**src/rtl/result_uart_tx_pkg.sv**
```systemverilog
// Shared types and constants for the result UART transmitter.
// Imported by the packet FSM and the byte serialiser.
package result_uart_tx_pkg;

    typedef enum logic [2:0] {
        IDLE,
        START,
        DATA,
        STOP,
        DONE
    } tx_state_e;

    localparam logic UART_START_BIT      = 1'b0;
    localparam logic UART_STOP_BIT       = 1'b1;
    localparam int   UART_BITS_PER_FRAME = 10;

endpackage

```
**src/rtl/result_uart_tx_byte.sv**
```systemverilog
// One 8N1 frame: baud counter plus LSB-first shifter.
// A load on the last cycle of a stop bit chains frames with no gap.
module uart_tx_byte
    import result_uart_tx_pkg::*;
#(
    parameter int CLKS_PER_BIT = 434
) (
    input  logic       clk,
    input  logic       rst,
    input  logic       load_i,
    input  logic [7:0] byte_i,
    output logic       txd_o,
    output logic       tick_o,
    output logic [3:0] pos_o,
    output logic       frame_done_o
);

    localparam int CW = (CLKS_PER_BIT > 1) ? $clog2(CLKS_PER_BIT) : 1;
    localparam logic [CW-1:0] CNT_MAX  = CW'(CLKS_PER_BIT - 1);
    localparam logic [3:0]    POS_LAST = 4'(UART_BITS_PER_FRAME - 1);

    logic [CW-1:0] cnt_q;
    logic [3:0]    pos_q;
    logic [7:0]    shift_q;
    logic          active_q;
    logic          txd_q;

    assign tick_o       = active_q && (cnt_q == CNT_MAX);
    assign frame_done_o = tick_o && (pos_q == POS_LAST);
    assign pos_o        = pos_q;
    assign txd_o        = txd_q;

    // pos_q: 0 = start bit, 1..8 = data bits, 9 = stop bit
    always_ff @(posedge clk) begin
        if (rst) begin
            cnt_q    <= '0;
            pos_q    <= '0;
            shift_q  <= '0;
            active_q <= 1'b0;
            txd_q    <= UART_STOP_BIT;
        end else if (load_i) begin
            cnt_q    <= '0;
            pos_q    <= '0;
            shift_q  <= byte_i;
            active_q <= 1'b1;
            txd_q    <= UART_START_BIT;
        end else if (active_q) begin
            if (cnt_q == CNT_MAX) begin
                cnt_q <= '0;
                if (pos_q == POS_LAST) begin
                    active_q <= 1'b0;
                    txd_q    <= UART_STOP_BIT;
                end else begin
                    pos_q <= pos_q + 4'd1;
                    if (pos_q == 4'd8) begin
                        txd_q <= UART_STOP_BIT;
                    end else begin
                        txd_q   <= shift_q[0];
                        shift_q <= shift_q >> 1;
                    end
                end
            end else begin
                cnt_q <= cnt_q + CW'(1);
            end
        end
    end

endmodule

```
**src/rtl/result_uart_tx.sv**
```systemverilog
// Packet FSM: header, payload MS byte first, XOR checksum.
// Drives the byte serialiser and the controller handshake.
module result_uart_tx
    import result_uart_tx_pkg::*;
#(
    parameter int          CLKS_PER_BIT = 434,
    parameter int          NUM_BYTES    = 4,
    parameter logic [7:0]  HEADER       = 8'hA5
) (
    input  logic                   clk,
    input  logic                   rst,
    input  logic                   start_tx,
    input  logic [8*NUM_BYTES-1:0] payload,
    output logic                   uart_txd,
    output logic                   tx_busy,
    output logic                   tx_finish
);

    localparam int FRAMES = NUM_BYTES + 2;
    localparam int IW     = $clog2(FRAMES);
    localparam logic [IW-1:0] IDX_LAST = IW'(FRAMES - 1);

    tx_state_e              state_q;
    logic [8*NUM_BYTES-1:0] payload_q;
    logic [7:0]             chk_q;
    logic [7:0]             chk_d;
    logic [IW-1:0]          byte_idx_q;
    logic [IW-1:0]          sel_d;
    logic [7:0]             byte_d;
    logic                   go_q;
    logic                   busy_q;
    logic                   finish_q;
    logic                   load_d;
    logic                   tick;
    logic                   frame_done;
    logic [3:0]             pos;

    always_comb begin
        chk_d = '0;
        for (int i = 0; i < NUM_BYTES; i++) begin
            chk_d = chk_d ^ payload[8*i +: 8];
        end
    end

    // First frame loads index 0; later loads fetch the byte after the current one
    always_comb begin
        sel_d  = go_q ? byte_idx_q : byte_idx_q + IW'(1);
        byte_d = HEADER;
        if (sel_d == IDX_LAST) begin
            byte_d = chk_q;
        end
        for (int i = 0; i < NUM_BYTES; i++) begin
            if (sel_d == IW'(i + 1)) begin
                byte_d = payload_q[8*(NUM_BYTES-1-i) +: 8];
            end
        end
    end

    assign load_d = go_q
                 || (state_q == STOP && frame_done
                     && byte_idx_q != IDX_LAST);

    uart_tx_byte #(
        .CLKS_PER_BIT (CLKS_PER_BIT)
    ) u_byte (
        .clk          (clk),
        .rst          (rst),
        .load_i       (load_d),
        .byte_i       (byte_d),
        .txd_o        (uart_txd),
        .tick_o       (tick),
        .pos_o        (pos),
        .frame_done_o (frame_done)
    );

    always_ff @(posedge clk) begin
        if (rst) begin
            state_q    <= IDLE;
            payload_q  <= '0;
            chk_q      <= '0;
            byte_idx_q <= '0;
            go_q       <= 1'b0;
            busy_q     <= 1'b0;
            finish_q   <= 1'b0;
        end else begin
            go_q     <= 1'b0;
            finish_q <= 1'b0;
            unique case (state_q)
                IDLE: begin
                    if (start_tx) begin
                        payload_q  <= payload;
                        chk_q      <= chk_d;
                        byte_idx_q <= '0;
                        go_q       <= 1'b1;
                        state_q    <= START;
                    end
                end
                START: begin
                    if (go_q) begin
                        busy_q <= 1'b1;
                    end
                    if (tick && pos == 4'd0) begin
                        state_q <= DATA;
                    end
                end
                DATA: begin
                    if (tick && pos == 4'd8) begin
                        state_q <= STOP;
                    end
                end
                STOP: begin
                    if (frame_done) begin
                        if (byte_idx_q == IDX_LAST) begin
                            finish_q <= 1'b1;
                            state_q  <= DONE;
                        end else begin
                            byte_idx_q <= byte_idx_q + IW'(1);
                            state_q    <= START;
                        end
                    end
                end
                DONE: begin
                    busy_q  <= 1'b0;
                    state_q <= IDLE;
                end
                default: state_q <= IDLE;
            endcase
        end
    end

    assign tx_busy   = busy_q;
    assign tx_finish = finish_q;

endmodule

```
**config.mk**
```make
export PLATFORM = ihp-sg13g2
export DESIGN_NAME = result_uart_tx
export DESIGN_NICKNAME = d
export VERILOG_FILES = /design/src/rtl/result_uart_tx_pkg.sv /design/src/rtl/result_uart_tx_byte.sv /design/src/rtl/result_uart_tx.sv
export SDC_FILE = /design/constraint.sdc
export NUM_CORES = 1
export LEC_CHECK = 0
export CAP_MARGIN = 20
export CORE_ASPECT_RATIO = 1.2
export CORE_MARGIN = 24
export CORE_UTILIZATION = 50
export CTS_BUF_LIST = sg13g2_buf_8
export DETAILED_ROUTE_END_ITERATION = 8
export DONT_BUFFER_PORTS = 1
export GPL_TIMING_DRIVEN = 0
export PLACE_DENSITY_LB_ADDON = 0.12
export SYNTH_ARGS = -nofsm -noshare
export SYNTH_HDL_FRONTEND = slang
export SYNTH_SLANG_ARGS = --single-unit
```
**constraint.sdc**
```tcl
create_clock -name clk -period 1.5 [get_ports clk]
set_clock_uncertainty 0.05 [all_clocks]
set_input_delay 0.225 -clock clk [delete_from_list [all_inputs] [get_ports clk]]
set_output_delay 0.225 -clock clk [all_outputs]
set_load 0.005 [all_outputs]
```
Word-level counts from Yosys, hierarchy flattened. Index checks and enable logic that the tools add are counted.

Add/subtract/negate cells: 3. Equal/unequal tests: 22. Multiplexer cells: 35. Bitwise logic cells: 7. Reductions and logical operators: 23.

Operators by type and width (number): two-way mux 8 bit (10); two-way mux 3 bit (9); XOR 8 bit (3); inequality test 2 bit (second input constant) (8); equality test 3 x 2 -> 1 bit (second input constant) (4); equality test 3 bit (second input constant) (4); two-way mux 1 bit (12); one-hot mux 3 bit (4 select lines) (1); AND reduction 4 bit (3); adder 9 x 1 -> 9 bit (second input constant) (1); equality test 9 bit (second input constant) (1); two-way mux 9 bit (1); equality test 4 bit (second input constant) (2); nonzero test 2 bit (4); equality test 3 x 1 -> 1 bit (second input constant) (2); logical AND 1 bit (6); one-hot mux 3 bit (2 select lines) (1); AND reduction 2 bit (3); adder 4 x 1 -> 4 bit (second input constant) (1); zero test 4 bit (1); inverter 1 bit (4); OR reduction 2 bit (2); adder 3 x 1 -> 3 bit (second input constant) (1); zero test 3 bit (1); 5 further kinds (5).

Register bits: 72. Input port bits: 35. Output and inout port bits: 3.

Longest topological paths before layout. Gate-level depths: netlist of the first run.

Depth in word-level cells: 9. Gate-level depth with buffers: 9. Mapped depth without buffers: 6.

Cells and area by module. Synthesis of the first run repeated with hierarchy kept, for this count alone.

Cell total of the unflattened synthesis: 483. Area total of the unflattened synthesis: 7447.8 µm².

By module, submodules not included: result_uart_tx (times used 1, cells an instance 338, area an instance 5132.7 µm²); uart_tx_byte (times used 1, cells an instance 145, area an instance 2315.2 µm²).

Worst setup path before layout of the first run. No wires, ideal clock.

Path type: reg2reg. From: reg state_q[2]. To: reg u_byte.shift_q[0]. Setup time: 122 ps. Arrival: 1086 ps. Required time: 1328 ps. Slack: 242 ps. Cell stages (with the launch flop): 10. Clock period less this slack: 1258 ps. Path through: dfrbpq_1 > buf_8 > nand3b_1 > buf_4 > nand2b_2 > nor4_2 > or2_2 > buf_8 > o21ai_1 > a21oi_2.

Cells in the longest elaborated chain, start to end: 6. Elaborated cells between the ends (all ways): 10. Those cells by class: 3 x eq/ne; 1 x mux; 6 x reduce/logical.

RTL lines: start, declared (line result_uart_tx.sv:23) `tx_state_e state_q;`; start signal, assigned (line result_uart_tx.sv:78) `state_q <= IDLE;`; start signal, assigned (line result_uart_tx.sv:95) `state_q <= START;`; start signal, assigned (line result_uart_tx.sv:103) `state_q <= DATA;`; equality test 3 x 2 -> 1 bit (*) (line result_uart_tx.sv:60) `|| (state_q == STOP && frame_done`; logical AND 1 bit (*) (line result_uart_tx.sv:60); logical AND 1 bit (*) (line result_uart_tx.sv:61) `&& byte_idx_q != IDX_LAST);`; logical OR 1 bit (*) (line result_uart_tx.sv:60); inequality test 2 bit (no source line) or nonzero test 2 bit (tied branches); AND reduction 4 bit (no source line); end signal, assigned (line result_uart_tx_byte.sv:44) `shift_q <= byte_i;`; end signal, assigned (line result_uart_tx_byte.sv:59) `shift_q <= shift_q >> 1;`; end, declared (line result_uart_tx_byte.sv:24) `logic [7:0] shift_q;`.

Mark *: on every way between the ends. The rest lies on a longest branch, timed or not. A chain may end at the register's enable or synchronous reset.

Worst setup path after layout of the first run.
From: reg byte_idx_q[0]. To: reg u_byte.shift_q[6].

Cells in the longest elaborated chain, start to end: 9. Elaborated cells between the ends (all ways): 21. Those cells by class: 1 x add/sub; 8 x eq/ne; 7 x mux; 5 x reduce/logical.

RTL lines: start, declared (line result_uart_tx.sv:27) `logic [IW-1:0] byte_idx_q;`; start signal, assigned (line result_uart_tx.sv:117) `byte_idx_q <= byte_idx_q + IW'(1);`; adder 3 x 1 -> 3 bit (line result_uart_tx.sv:47) `sel_d = go_q ? byte_idx_q : byte_idx_q + IW'(1);`; two-way mux 3 bit (line result_uart_tx.sv:47); equality test 3 bit (line result_uart_tx.sv:49) `if (sel_d == IDX_LAST) begin`; two-way mux 8 bit (line result_uart_tx.sv:49); two-way mux 8 bit (4 in series) (line result_uart_tx.sv:53) `if (sel_d == IW'(i + 1)) begin`; two-way mux 8 bit (line result_uart_tx_byte.sv:41) `end else if (load_i) begin`.

Several ways; a longest one is shown, not always the timed one.

==> run_results.csv, run 1 <==
group,metric,value,unit
detailed_routing,drcViolationCount,0,
synth,synth_top_area_cell,"dfrbpq_1",
cts,clk_latency,0.23,ns
global_routing,grt_max_degree,17,
cells_and_area,areaGrowthSynthToFinish,17.1,%
cells_and_area,n_antenna_cell,0,
placed_design,place_ws,-0.302,ns
synth,synth_common_cells,"77 x nand2_1, 72 x dfrbpq_1, 49 x a21oi_1, 46 x nor2_1, 30 x o21ai_1",
power_and_ir_drop,pwr_density_cell,516,nW/um2
cells_and_area,multi_input_area,3530,um2
synth,syn-cell-area,7410,um2
detailed_routing,vias_per_cell,5.85,
cts,htree_num_levels,4,
placed_design,place.gp.congestion,0.480,
setup_path,cp-end-kind,"register",
floorplan,dieWidth,159,um
sta,hold_viol,0,
sta,rsz0062_at_grt,"no",
sta,fanout_violations,1,
setup_path,path_class,"reg2reg",
synth,yosysSeqAreaShare,47.6,%
sta,worst_slack,0.0933,ns
sta,max_clock_freq,0.711,GHz
synth,post-synth-top-count-cell,"nand2_1",
detailed_routing,ant_nets,0,
cells_and_area,fill_cells,764,
detailed_routing,first_iter_violations,248,
synth,ys_types,34,
status,status,"complete, but fails checks",
floorplan,core,14300,um2
setup_path,cp_max_fo,8,
sta,setup_viol,0,
flow_run,drv_cap,0,
floorplan,taps,0,
synth,synth_warnings,1,
sta,worstMarginPinSlew,0.367,ns
cts,cts.sinks,72,
cts,cts.path.max_buffers,2,
setup_path,start_kind,"register",
detailed_routing,drtPass1Iterations,4,
synth,syn_inst,476,
status,violations,"max-fanout violations",
detailed_routing,wl_metal2,7990,um
placed_design,place_hpwl,11800,um
synth,synth_top_area_share,47.6,%
detailed_routing,wl_metal4,1160,um
sta,drv_slew,0,
placed_design,io_buffers,0,
cts,holdBufCountCts,0,
sta,relSlewSlack,85.4,%
detailed_routing,wl_metal3,6040,um
cts,cts_tree,"built",
floorplan,ios,38,
cells_and_area,fin_nets,629,
cts,cts_made_buffers,17,
synth,ys_ff_latch,72,
setup_path,cp.required,1.55,ns
floorplan,rows,34,
detailed_routing,routed_wl,15200,um
synth,post_synth.cell_area_avg,15.6,um2
sta,hold_slack,0.0522,ns
floorplan,die_y,181,um
floorplan,die_area,28900,um2
hold_path,hp-class,"in2reg",
cells_and_area,seq_area,3530,um2
global_routing,grt_pass1_wl,23600,um
cts,cts_root_buf,"buf_8",
global_routing,grt_pass1_vias,3431,
power_and_ir_drop,finalPower,4.48,mW
synth,synth_area_leaders,"dfrbpq_1 48%, nand2_1 7.5%, a21oi_1 6.0%",
detailed_routing,via_count,3508,
setup_path,cp.arrival,1.45,ns
cts,path_clk_slew,0.03,ns
sta,timing.final.crit_share,93.8,%
global_routing,antenna_found_initial,0,
synth,synth-main-ff-cell,"dfrbpq_1",
detailed_routing,wl_per_cell,25.3,um
power_and_ir_drop,ir_drop,7.78,mV
sta,finalCriticalPeriod,1.41,ns
cells_and_area,drive_above_1_share,9.17,%
global_routing,overflow,0,
floorplan,start_util,52.0,%
power_and_ir_drop,leakagePower,390,nW
global_routing,grt_usage,7.31,%
==> through the flow <==
stage	TNS [ns]	std cells	instance area [um2]	util, %
2_1_floorplan	0	547	7930	-
3_3_place_gp	0	547	7930	55.6
3_5_place_dp	-2.67	571	8100	56.9
4_1_cts	0	599	8590	60.3
5_1_grt	0	600	8680	60.9
6_report	0	600	8680	60.9
==> layer usage <==
| metal | part of all wire, % | global-route usage, % | up-vias |
|---|---|---|---|
| Metal2 | 53 | 19.5 | 1524 |
| Metal4 | 7.6 | 0.309 | 2 |
| Metal5 | 0.085 | 0 | - |
| Metal3 | 40 | 10.5 | 165 |
| Metal1 | - | - | 1817 |
==> area by class of cell <==
type	count	share of cell area [%]
Sequential cell	72	40.7
Clock buffer	17	4.62
Multi-Input combinational cell	363	40.7
Clock inverter	8	0.502
Tie cell	72	6.02
Inverter	4	0.251
Timing Repair Buffer	32	4.08
Buffer	32	3.14
==> registers in the layout, indices dropped and copies added (netlist names), 3 cells and up <==
signal and cells:
state_q 3, u_byte.shift_q 8, payload_q 32, u_byte.pos_o 4, u_byte.cnt_q 9, byte_idx_q 3, chk_q 8
==> logic make-up (layout without fill, tap and decap cells) <==
kind of cell	count (synthesis)	after routing	synth area share (%)
compound gates	92	92	11.8
other cells	1	72	0.0979
xor+xnor	38	38	7.44
flops	72	72	47.6
buf+inv	40	93	4.97
mux	12	12	2.94
simple gates	221	221	25.2
==> critical path: stages, from the launching register on <==
cell and delay [ns]:
dfrbpq_1 0.17, buf_2 0.11, buf_1 0.10, buf_1 0.20, nand2b_1 0.16, o21ai_1 0.14
a221oi_1 0.14, and2_1 0.12, nor3_2 0.08
==> what timing repair did <==
action                                  in CTS  in global routing
endpoints found under the setup margin      38                 53
setup buffers                                3                  5
resized for setup                            9                 24
pin swaps                                    2                  7
==> power breakdown <==
part / internal (mW) / switching (mW)
clock: 0.840 / 0.547
sequential: 2.72 / 0.0367
combinational: 0.131 / 0.204
==> path summary, 6_finish.rpt <==
| kind | from | to | slack (ns) | cells past startpoint |
|---|---|---|---|---|
| min reg2reg | payload_q[13] | payload_q[13] | 0.25 | 2 |
| max reg2reg | byte_idx_q[0] | u_byte.shift_q[6] | 0.09 | 8 |
| max | byte_idx_q[0] | u_byte.shift_q[6] | 0.09 | 8 |
| min | payload[5] | payload_q[5] | 0.05 | 2 |
==> cell usage in the layout (no fill, tap or decap), drive strengths merged, types with 3 or more instances in the layout <==
| master | netlist | layout |
|---|---|---|
| nand3b | 7 | 7 |
| dfrbpq | 72 | 72 |
| nor2b | 13 | 13 |
| nor2 | 46 | 46 |
| nand3 | 11 | 11 |
| xor2 | 17 | 17 |
| a21oi | 52 | 52 |
| mux2 | 12 | 12 |
| inv | 4 | 12 |
| xnor2 | 21 | 21 |
| nand2b | 19 | 19 |
| o21ai | 30 | 30 |
| or2 | 4 | 4 |
| tiehi | 1 | 72 |
| or3 | 3 | 3 |
| nand4 | 4 | 4 |
| a22oi | 7 | 7 |
| and2 | 11 | 11 |
| buf | 36 | 81 |
| nor3 | 22 | 22 |
| nand2 | 77 | 77 |
Power figures use the tool's default switching activity.
==> run 2: changes to the inputs <==
--- a/config.mk
+++ b/config.mk
@@ -5,6 +5,7 @@
 export SDC_FILE = /design/constraint.sdc
 export NUM_CORES = 1
 export LEC_CHECK = 0
+export ABC_AREA = 1
 export CAP_MARGIN = 20
 export CORE_ASPECT_RATIO = 1.2
 export CORE_MARGIN = 24
==> run 2 against run 1 <==
The flow still finishes with violations (max-fanout violations). Clock power barely moved. Critical path type unchanged. Cell area fell by 1.9%. Setup slack got worse by 0.034 ns. Non-clock buffer count fell by 8.
==> run_results.csv, run 2 <==
group,metric,value,unit
floorplan,start_util,51.1,%
global_routing,grt_max_degree,17,
cts,cts.path.max_buffers,2,
synth,yosysSeqAreaShare,49.3,%
synth,post_synth.cell_area_avg,15.0,um2
setup_path,critPathSlowestCell,"dfrbpq_2",
setup_path,cp.required,1.56,ns
power_and_ir_drop,finalPower,6.59,mW
cells_and_area,mostFrequentLayoutCell,"tiehi",
setup_path,start_kind,"register",
synth,synth_area_leaders,"dfrbpq_1 49%, a21oi_1 8.6%, o21ai_1 6.6%",
cells_and_area,layoutNonFillerInstCount,609,
detailed_routing,via_count,3394,
detailed_routing,wl_metal3,5710,um
synth,synth_warnings,1,
sta,timing.final.crit_share,96.0,%
sta,max_clock_freq,0.694,GHz
synth,syn_inst,478,
power_and_ir_drop,leakagePower,384,nW
global_routing,grt_pass1_vias,3474,
sta,hold_slack,0.0482,ns
detailed_routing,routed_wl,14400,um
global_routing,grt_pass1_wl,22400,um
global_routing,overflow,0,
cells_and_area,areaGrowthSynthToFinish,19.0,%
sta,worstMarginPinSlew,0.252,ns
floorplan,taps,0,
cells_and_area,final_cell_mix,"72 x tiehi, 70 x dfrbpq_1, 68 x inv_1, 68 x a21oi_1, 52 x o21ai_1",
setup_path,cp.arrival,1.50,ns
hold_path,hp-class,"in2reg",
synth,ys_ff_latch,72,
global_routing,antenna_found_initial,0,
status,status,"complete, but fails checks",
status,violations,"max-fanout violations",
setup_path,max_stage_delay,0.19,ns
floorplan,ios,38,
global_routing,grt_usage,7.30,%
detailed_routing,ant_nets,0,
floorplan,rows,34,
sta,worst_slack,0.0594,ns
cells_and_area,fin_nets,638,
setup_path,cp_max_fo,8,
synth,synth_top_area_cell,"dfrbpq_1",
detailed_routing,drcViolationCount,0,
sta,rsz0062_at_grt,"yes",
placed_design,place_hpwl,11100,um
detailed_routing,wl_per_cell,23.7,um
setup_path,reg2reg_slack,0.06,ns
sta,setup_viol,0,
cts,clk_latency,0.23,ns
cells_and_area,fill_cells,761,
detailed_routing,wl_metal2,7780,um
sta,drv_slew,0,
detailed_routing,first_iter_violations,280,
cells_and_area,largest_register_ffs,32,
cells_and_area,reg.largest.list,"payload_q (32), u_byte.cnt_q (9)",
setup_path,cp-end-kind,"register",
placed_design,dpl.cell_count,568,
floorplan,dieWidth,157,um
placed_design,placed_area,7800,um2
synth,syn-cell-area,7150,um2
sta,relSlewSlack,90.0,%
synth,post-synth-top-count-cell,"dfrbpq_1",
synth,synth_common_cells,"72 x dfrbpq_1, 68 x a21oi_1, 61 x inv_1, 52 x o21ai_1, 49 x nand2_1",
cts,holdBufCountCts,0,
detailed_routing,wl_metal4,941,um
floorplan,die_y,179,um
cts,cts.sinks,72,
power_and_ir_drop,ir_drop,10.2,mV
sta,finalCriticalPeriod,1.44,ns
floorplan,core,14000,um2
detailed_routing,drtPass1Iterations,4,
setup_path,crit_chain,"buf_8, buf_8, nand3_1, nand2_2, nand2_1, nand2_2, buf_1, nand2_1, inv_1, a22oi_1, a21oi_1, nor2b_1, nor2_1",
placed_design,place.gp.congestion,0.492,
detailed_routing,vias_per_cell,5.57,
cells_and_area,n_antenna_cell,0,
setup_path,worst-path-buf-inv,4,
power_and_ir_drop,pwr_density_cell,774,nW/um2
cells_and_area,largest_register,"payload_q",
floorplan,die_area,28100,um2
flow_run,drv_cap,0,
cts,cts_root_buf,"buf_8",
cts,cts_made_buffers,17,
synth,synth-main-ff-cell,"dfrbpq_1",
cts,cts_tree,"built",
cells_and_area,drive_above_1_share,13.5,%
sta,fanout_violations,1,
synth,synth_top_area_share,49.3,%
setup_path,path_class,"reg2reg",
detailed_routing,dr.max_layer_used,"Metal4",
placed_design,io_buffers,0,
cells_and_area,multi_input_area,3020,um2
cells_and_area,design_area,8510,um2
synth,ys_types,28,
cts,path_clk_slew,0.03,ns
placed_design,place_ws,-0.228,ns
cells_and_area,seq_area,3530,um2
sta,hold_viol,0,
setup_path,crit_family,"simple AND/OR/NAND/NOR gates",
cts,htree_num_levels,4,
==> run 2: cell count changes after synthesis, sizes merged, moves of 4 or more <==
cell	previous run	this run
xor2	17	1
buf	36	21
nand2b	19	8
or2	4	0
and2	11	3
inv	4	69
xnor2	21	29
nand2	77	55
mux2	12	0
o21ai	30	52
nand3b	7	3
a21oi	52	68
nor2b	13	7
==> run 2: kinds of logic after synthesis <==
family,Yosys count,share of synthesized area (%)
buf+inv,90,8.86
xor+xnor,30,6.09
other cells,1,0.102
flops,72,49.3
simple gates,154,18.7
compound gates,131,16.9
==> run 2: power breakdown <==
group	switching, mW	internal (mW)
sequential	0.137	3.15
combinational	1.14	0.795
clock	0.535	0.839
==> run 2: layout make-up <==
type	instances	area share [%]
Clock buffer	17	4.71
Multi-Input combinational cell	315	35.5
Sequential cell	72	41.5
Tie cell	72	6.14
Inverter	69	4.82
Timing Repair Buffer	35	4.05
Buffer	21	2.75
Clock inverter	8	0.512
==> run 2: final timing paths <==
kind	from	to	depth (start not counted)
worst min-delay path	payload[16]	payload_q[16]	2
worst min register to register	payload_q[31]	payload_q[31]	2
worst max-delay path	byte_idx_q[1]	u_byte.shift_q[6]	13
worst max register to register	byte_idx_q[1]	u_byte.shift_q[6]	13
==> run 2: worst register-to-register path: cells and delay by family (launching register included) <==
kind                   cells  stage delay (ns)
and+or+nand+nor            7             0.48
AOI/OAI and AO/OA          2             0.21
buffers and inverters      4             0.40
DFF                        1             0.19
==> run 2: metal layers <==
metal | track usage, % | vias to the layer above
Metal1 | - | 1797
Metal5 | 0 | -
Metal3 | 10.6 | 108
Metal4 | 0.0163 | 0
Metal2 | 19.6 | 1489
==> run 2: stage by stage <==
step / util [%] / TNS, ns
finish: 60.8 / 0
global route: 60.8 / -0.0318
CTS: 59.4 / 0
detailed placement: 55.7 / -2.03
global placement: 54.7 / 0
floorplan: - / 0
==> run 2: what timing repair did <==
action	4_1_cts	5_1_grt
endpoints found under the setup margin	16	41
setup buffers	5	11
pin swaps	4	6
gates resized for setup	9	24
==> run 3: changes to the inputs <==
--- a/config.mk
+++ b/config.mk
@@ -5,7 +5,6 @@
 export SDC_FILE = /design/constraint.sdc
 export NUM_CORES = 1
 export LEC_CHECK = 0
-export ABC_AREA = 1
 export CAP_MARGIN = 20
 export CORE_ASPECT_RATIO = 1.2
 export CORE_MARGIN = 24
==> constraint.sdc (replaced) <==
create_clock -name clk -period 1.28 [get_ports clk]
set_clock_uncertainty 0.05 [all_clocks]
set_input_delay 0.192 -clock clk [delete_from_list [all_inputs] [get_ports clk]]
set_output_delay 0.192 -clock clk [all_outputs]
set_load 0.005 [all_outputs]
==> run 3 against run 2 <==
The flow finishes with violations (max-fanout violations, negative setup slack). Hold slack got worse by 0.031 ns. Power fell by 19%. First-iteration DRC count fell by 23%. Combinational power fell by 75%. Routed wire length rose by 13%. Sequential share of layout area fell by 3.6 points. Sequential cell count did not move. Fmax rose by 7.5%. Via count rose by 9.7%.
==> run_results.csv, run 3 (synthesis gave the netlist of run 1 again) <==
group,metric,value,unit
sta,max_clock_freq,0.746,GHz
cells_and_area,n_antenna_cell,0,
setup_path,r2r-end,"payload_q[9]",
cts,cts_root_buf,"buf_8",
setup_path,r2r-start,"state_q[0]",
cells_and_area,fin_nets,679,
cts,clk_latency,0.23,ns
cts,cts.sinks,72,
sta,worst_slack,-0.0606,ns
power_and_ir_drop,p_switching,0.947,mW
flow_run,drv_cap,0,
global_routing,grt_pass1_vias,3514,
global_routing,grt_usage,7.56,%
power_and_ir_drop,ir_drop,8.11,mV
setup_path,crit_start,"state_q[0]",
placed_design,place_hpwl,11800,um
floorplan,die_y,181,um
cts,cts_made_buffers,17,
hold_path,hp-class,"in2reg",
power_and_ir_drop,comb_power_share,9.0,%
floorplan,start_util,52.0,%
detailed_routing,vias_per_cell,5.73,
floorplan,ios,38,
setup_path,start_kind,"register",
cells_and_area,mostFrequentLayoutCell,"nand2_1",
sta,finalCriticalPeriod,1.34,ns
power_and_ir_drop,leakagePower,359,nW
cells_and_area,final_cell_mix,"75 x nand2_1, 72 x tiehi, 65 x dfrbpq_1",
power_and_ir_drop,intPower,4.40,mW
sta,hold_viol,0,
hold_path,hold_path_end,"payload_q[29]",
floorplan,die_area,28900,um2
detailed_routing,ant_nets,0,
detailed_routing,via_count,3722,
detailed_routing,drcViolationCount,0,
cells_and_area,post-route-util,65.6,%
setup_path,reg2reg_slack,-0.06,ns
sta,relSlewSlack,89.5,%
cells_and_area,largest_register_ffs,32,
floorplan,rows,34,
detailed_routing,drtPass1Iterations,4,
global_routing,overflow,0,
detailed_routing,routed_wl,16400,um
sta,worstMarginPinSlew,0.263,ns
setup_path,cp-end-kind,"register",
global_routing,grt_pass1_wl,24400,um
placed_design,io_buffers,0,
sta,setup_viol,44,
global_routing,antenna_found_initial,0,
cts,htree_num_levels,4,
floorplan,taps,0,
cells_and_area,drive_above_1_share,13.5,%
cells_and_area,reg.largest.list,"payload_q (32), u_byte.cnt_q (9)",
cts,path_clk_slew,0.03,ns
power_and_ir_drop,pwr_density_cell,572,nW/um2
detailed_routing,wl_per_cell,25.2,um
setup_path,cp.arrival,1.39,ns
placed_design,place_ws,-0.522,ns
setup_path,cp.required,1.33,ns
cts,cts_tree,"built",
sta,drv_slew,0,
sta,fanout_violations,1,
sta,rsz0062_at_grt,"yes",
setup_path,reg2reg_depth,10,
sta,hold_slack,0.0175,ns
sta,finalSetupTns,-1.51,ns
status,status,"complete, but fails checks",
hold_path,hold_depth,2,
power_and_ir_drop,seq_power_share,60.6,%
status,violations,"max-fanout violations, negative setup slack",
setup_path,path_class,"reg2reg",
global_routing,grt_max_degree,17,
power_and_ir_drop,sw_frac_of_total,17.7,%
sta,timing.final.crit_share,105,%
floorplan,core,14300,um2
detailed_routing,first_iter_violations,216,
setup_path,cp_max_fo,8,
cells_and_area,areaGrowthSynthToFinish,26.0,%
hold_path,min_from,"payload[29]",
cts,cts.path.max_buffers,2,
floorplan,dieWidth,159,um
power_and_ir_drop,clockPowerShare,30.4,%
cells_and_area,largest_register,"payload_q",
placed_design,place.gp.congestion,0.480,
run 3: cell types whose count changed in the layout (fill, tap and decap cells not counted), moves of 20 or more:
cell     before  now
a21oi_1      68   48
buf_1        34   62
inv_1        68   12
nand2_1      42   75
o21ai_1      52   30
run 3: cell type report:
| type | count | area [um2] |
|---|---|---|
| fillers | 714 | 4910 |
| multi-input cells | 363 | 3610 |
| flip-flops and latches | 72 | 3540 |
| repair buffers | 85 | 911 |
| tie cells | 72 | 523 |
| clock buffers | 17 | 401 |
| plain buffers | 29 | 296 |
| clock inverters | 8 | 43.5 |
| inverters | 4 | 21.8 |
run 3: worst max-delay path by stage:
stage                                   end  slack, ns  cells past startpoint
after CTS                 u_byte.shift_q[5]      -0.03                     10
after global placement    u_byte.shift_q[2]      -0.19                      8
after detailed placement  u_byte.shift_q[2]      -0.52                     11
after global routing          payload_q[10]      -0.14                     10
final                          payload_q[9]      -0.06                     10
after floorplan           u_byte.shift_q[0]       0.02                      9
run 3: metrics by stage:
stage	std cells	instance area [um2]	power [mW]
floorplan	547	7930	3.52
detailed placement	571	8100	3.64
finish	650	9340	5.34
global route	650	9340	5.52
global placement	547	7930	3.61
CTS	617	8890	5.29
run 3: worst max-delay path, cell delays in order (launching register included):
cell and delay (ns):
dfrbpq_2 0.19, buf_8 0.08, buf_1 0.08, nor2_1 0.13, nand2_2 0.11, nor2_2 0.13, buf_2 0.11, buf_8 0.07
buf_4 0.12, nand2_1 0.07, a21oi_1 0.07
run 3: power groups by stage:
stage,Sequential (mW),Combinational [mW],Clock [mW]
finish,3.24,0.482,1.62
global route,3.24,0.530,1.74
CTS,3.24,0.403,1.66
detailed placement,3.26,0.378,0
global placement,3.26,0.352,0
floorplan,3.24,0.273,0
run 3: what timing repair did:
action                                  in CTS  in global routing
pin swaps                                   12                 22
endpoints found under the setup margin      63                 61
gates resized for setup                     52                 31
hold endpoints to repair                     0                 16
hold buffers                                 0                 16
setup buffers                               26                 21
run 3: layer usage:
layer / vias to the layer above / routed length, um / share of wire, % / global-route usage (%)
Metal1: 1914 / - / - / -
Metal2: 1652 / 9050 / 55 / 20.9
Metal3: 154 / 6190 / 38 / 10.4
Metal4: 2 / 1100 / 6.7 / 0.186
Metal5: - / 12 / 0.073 / 0
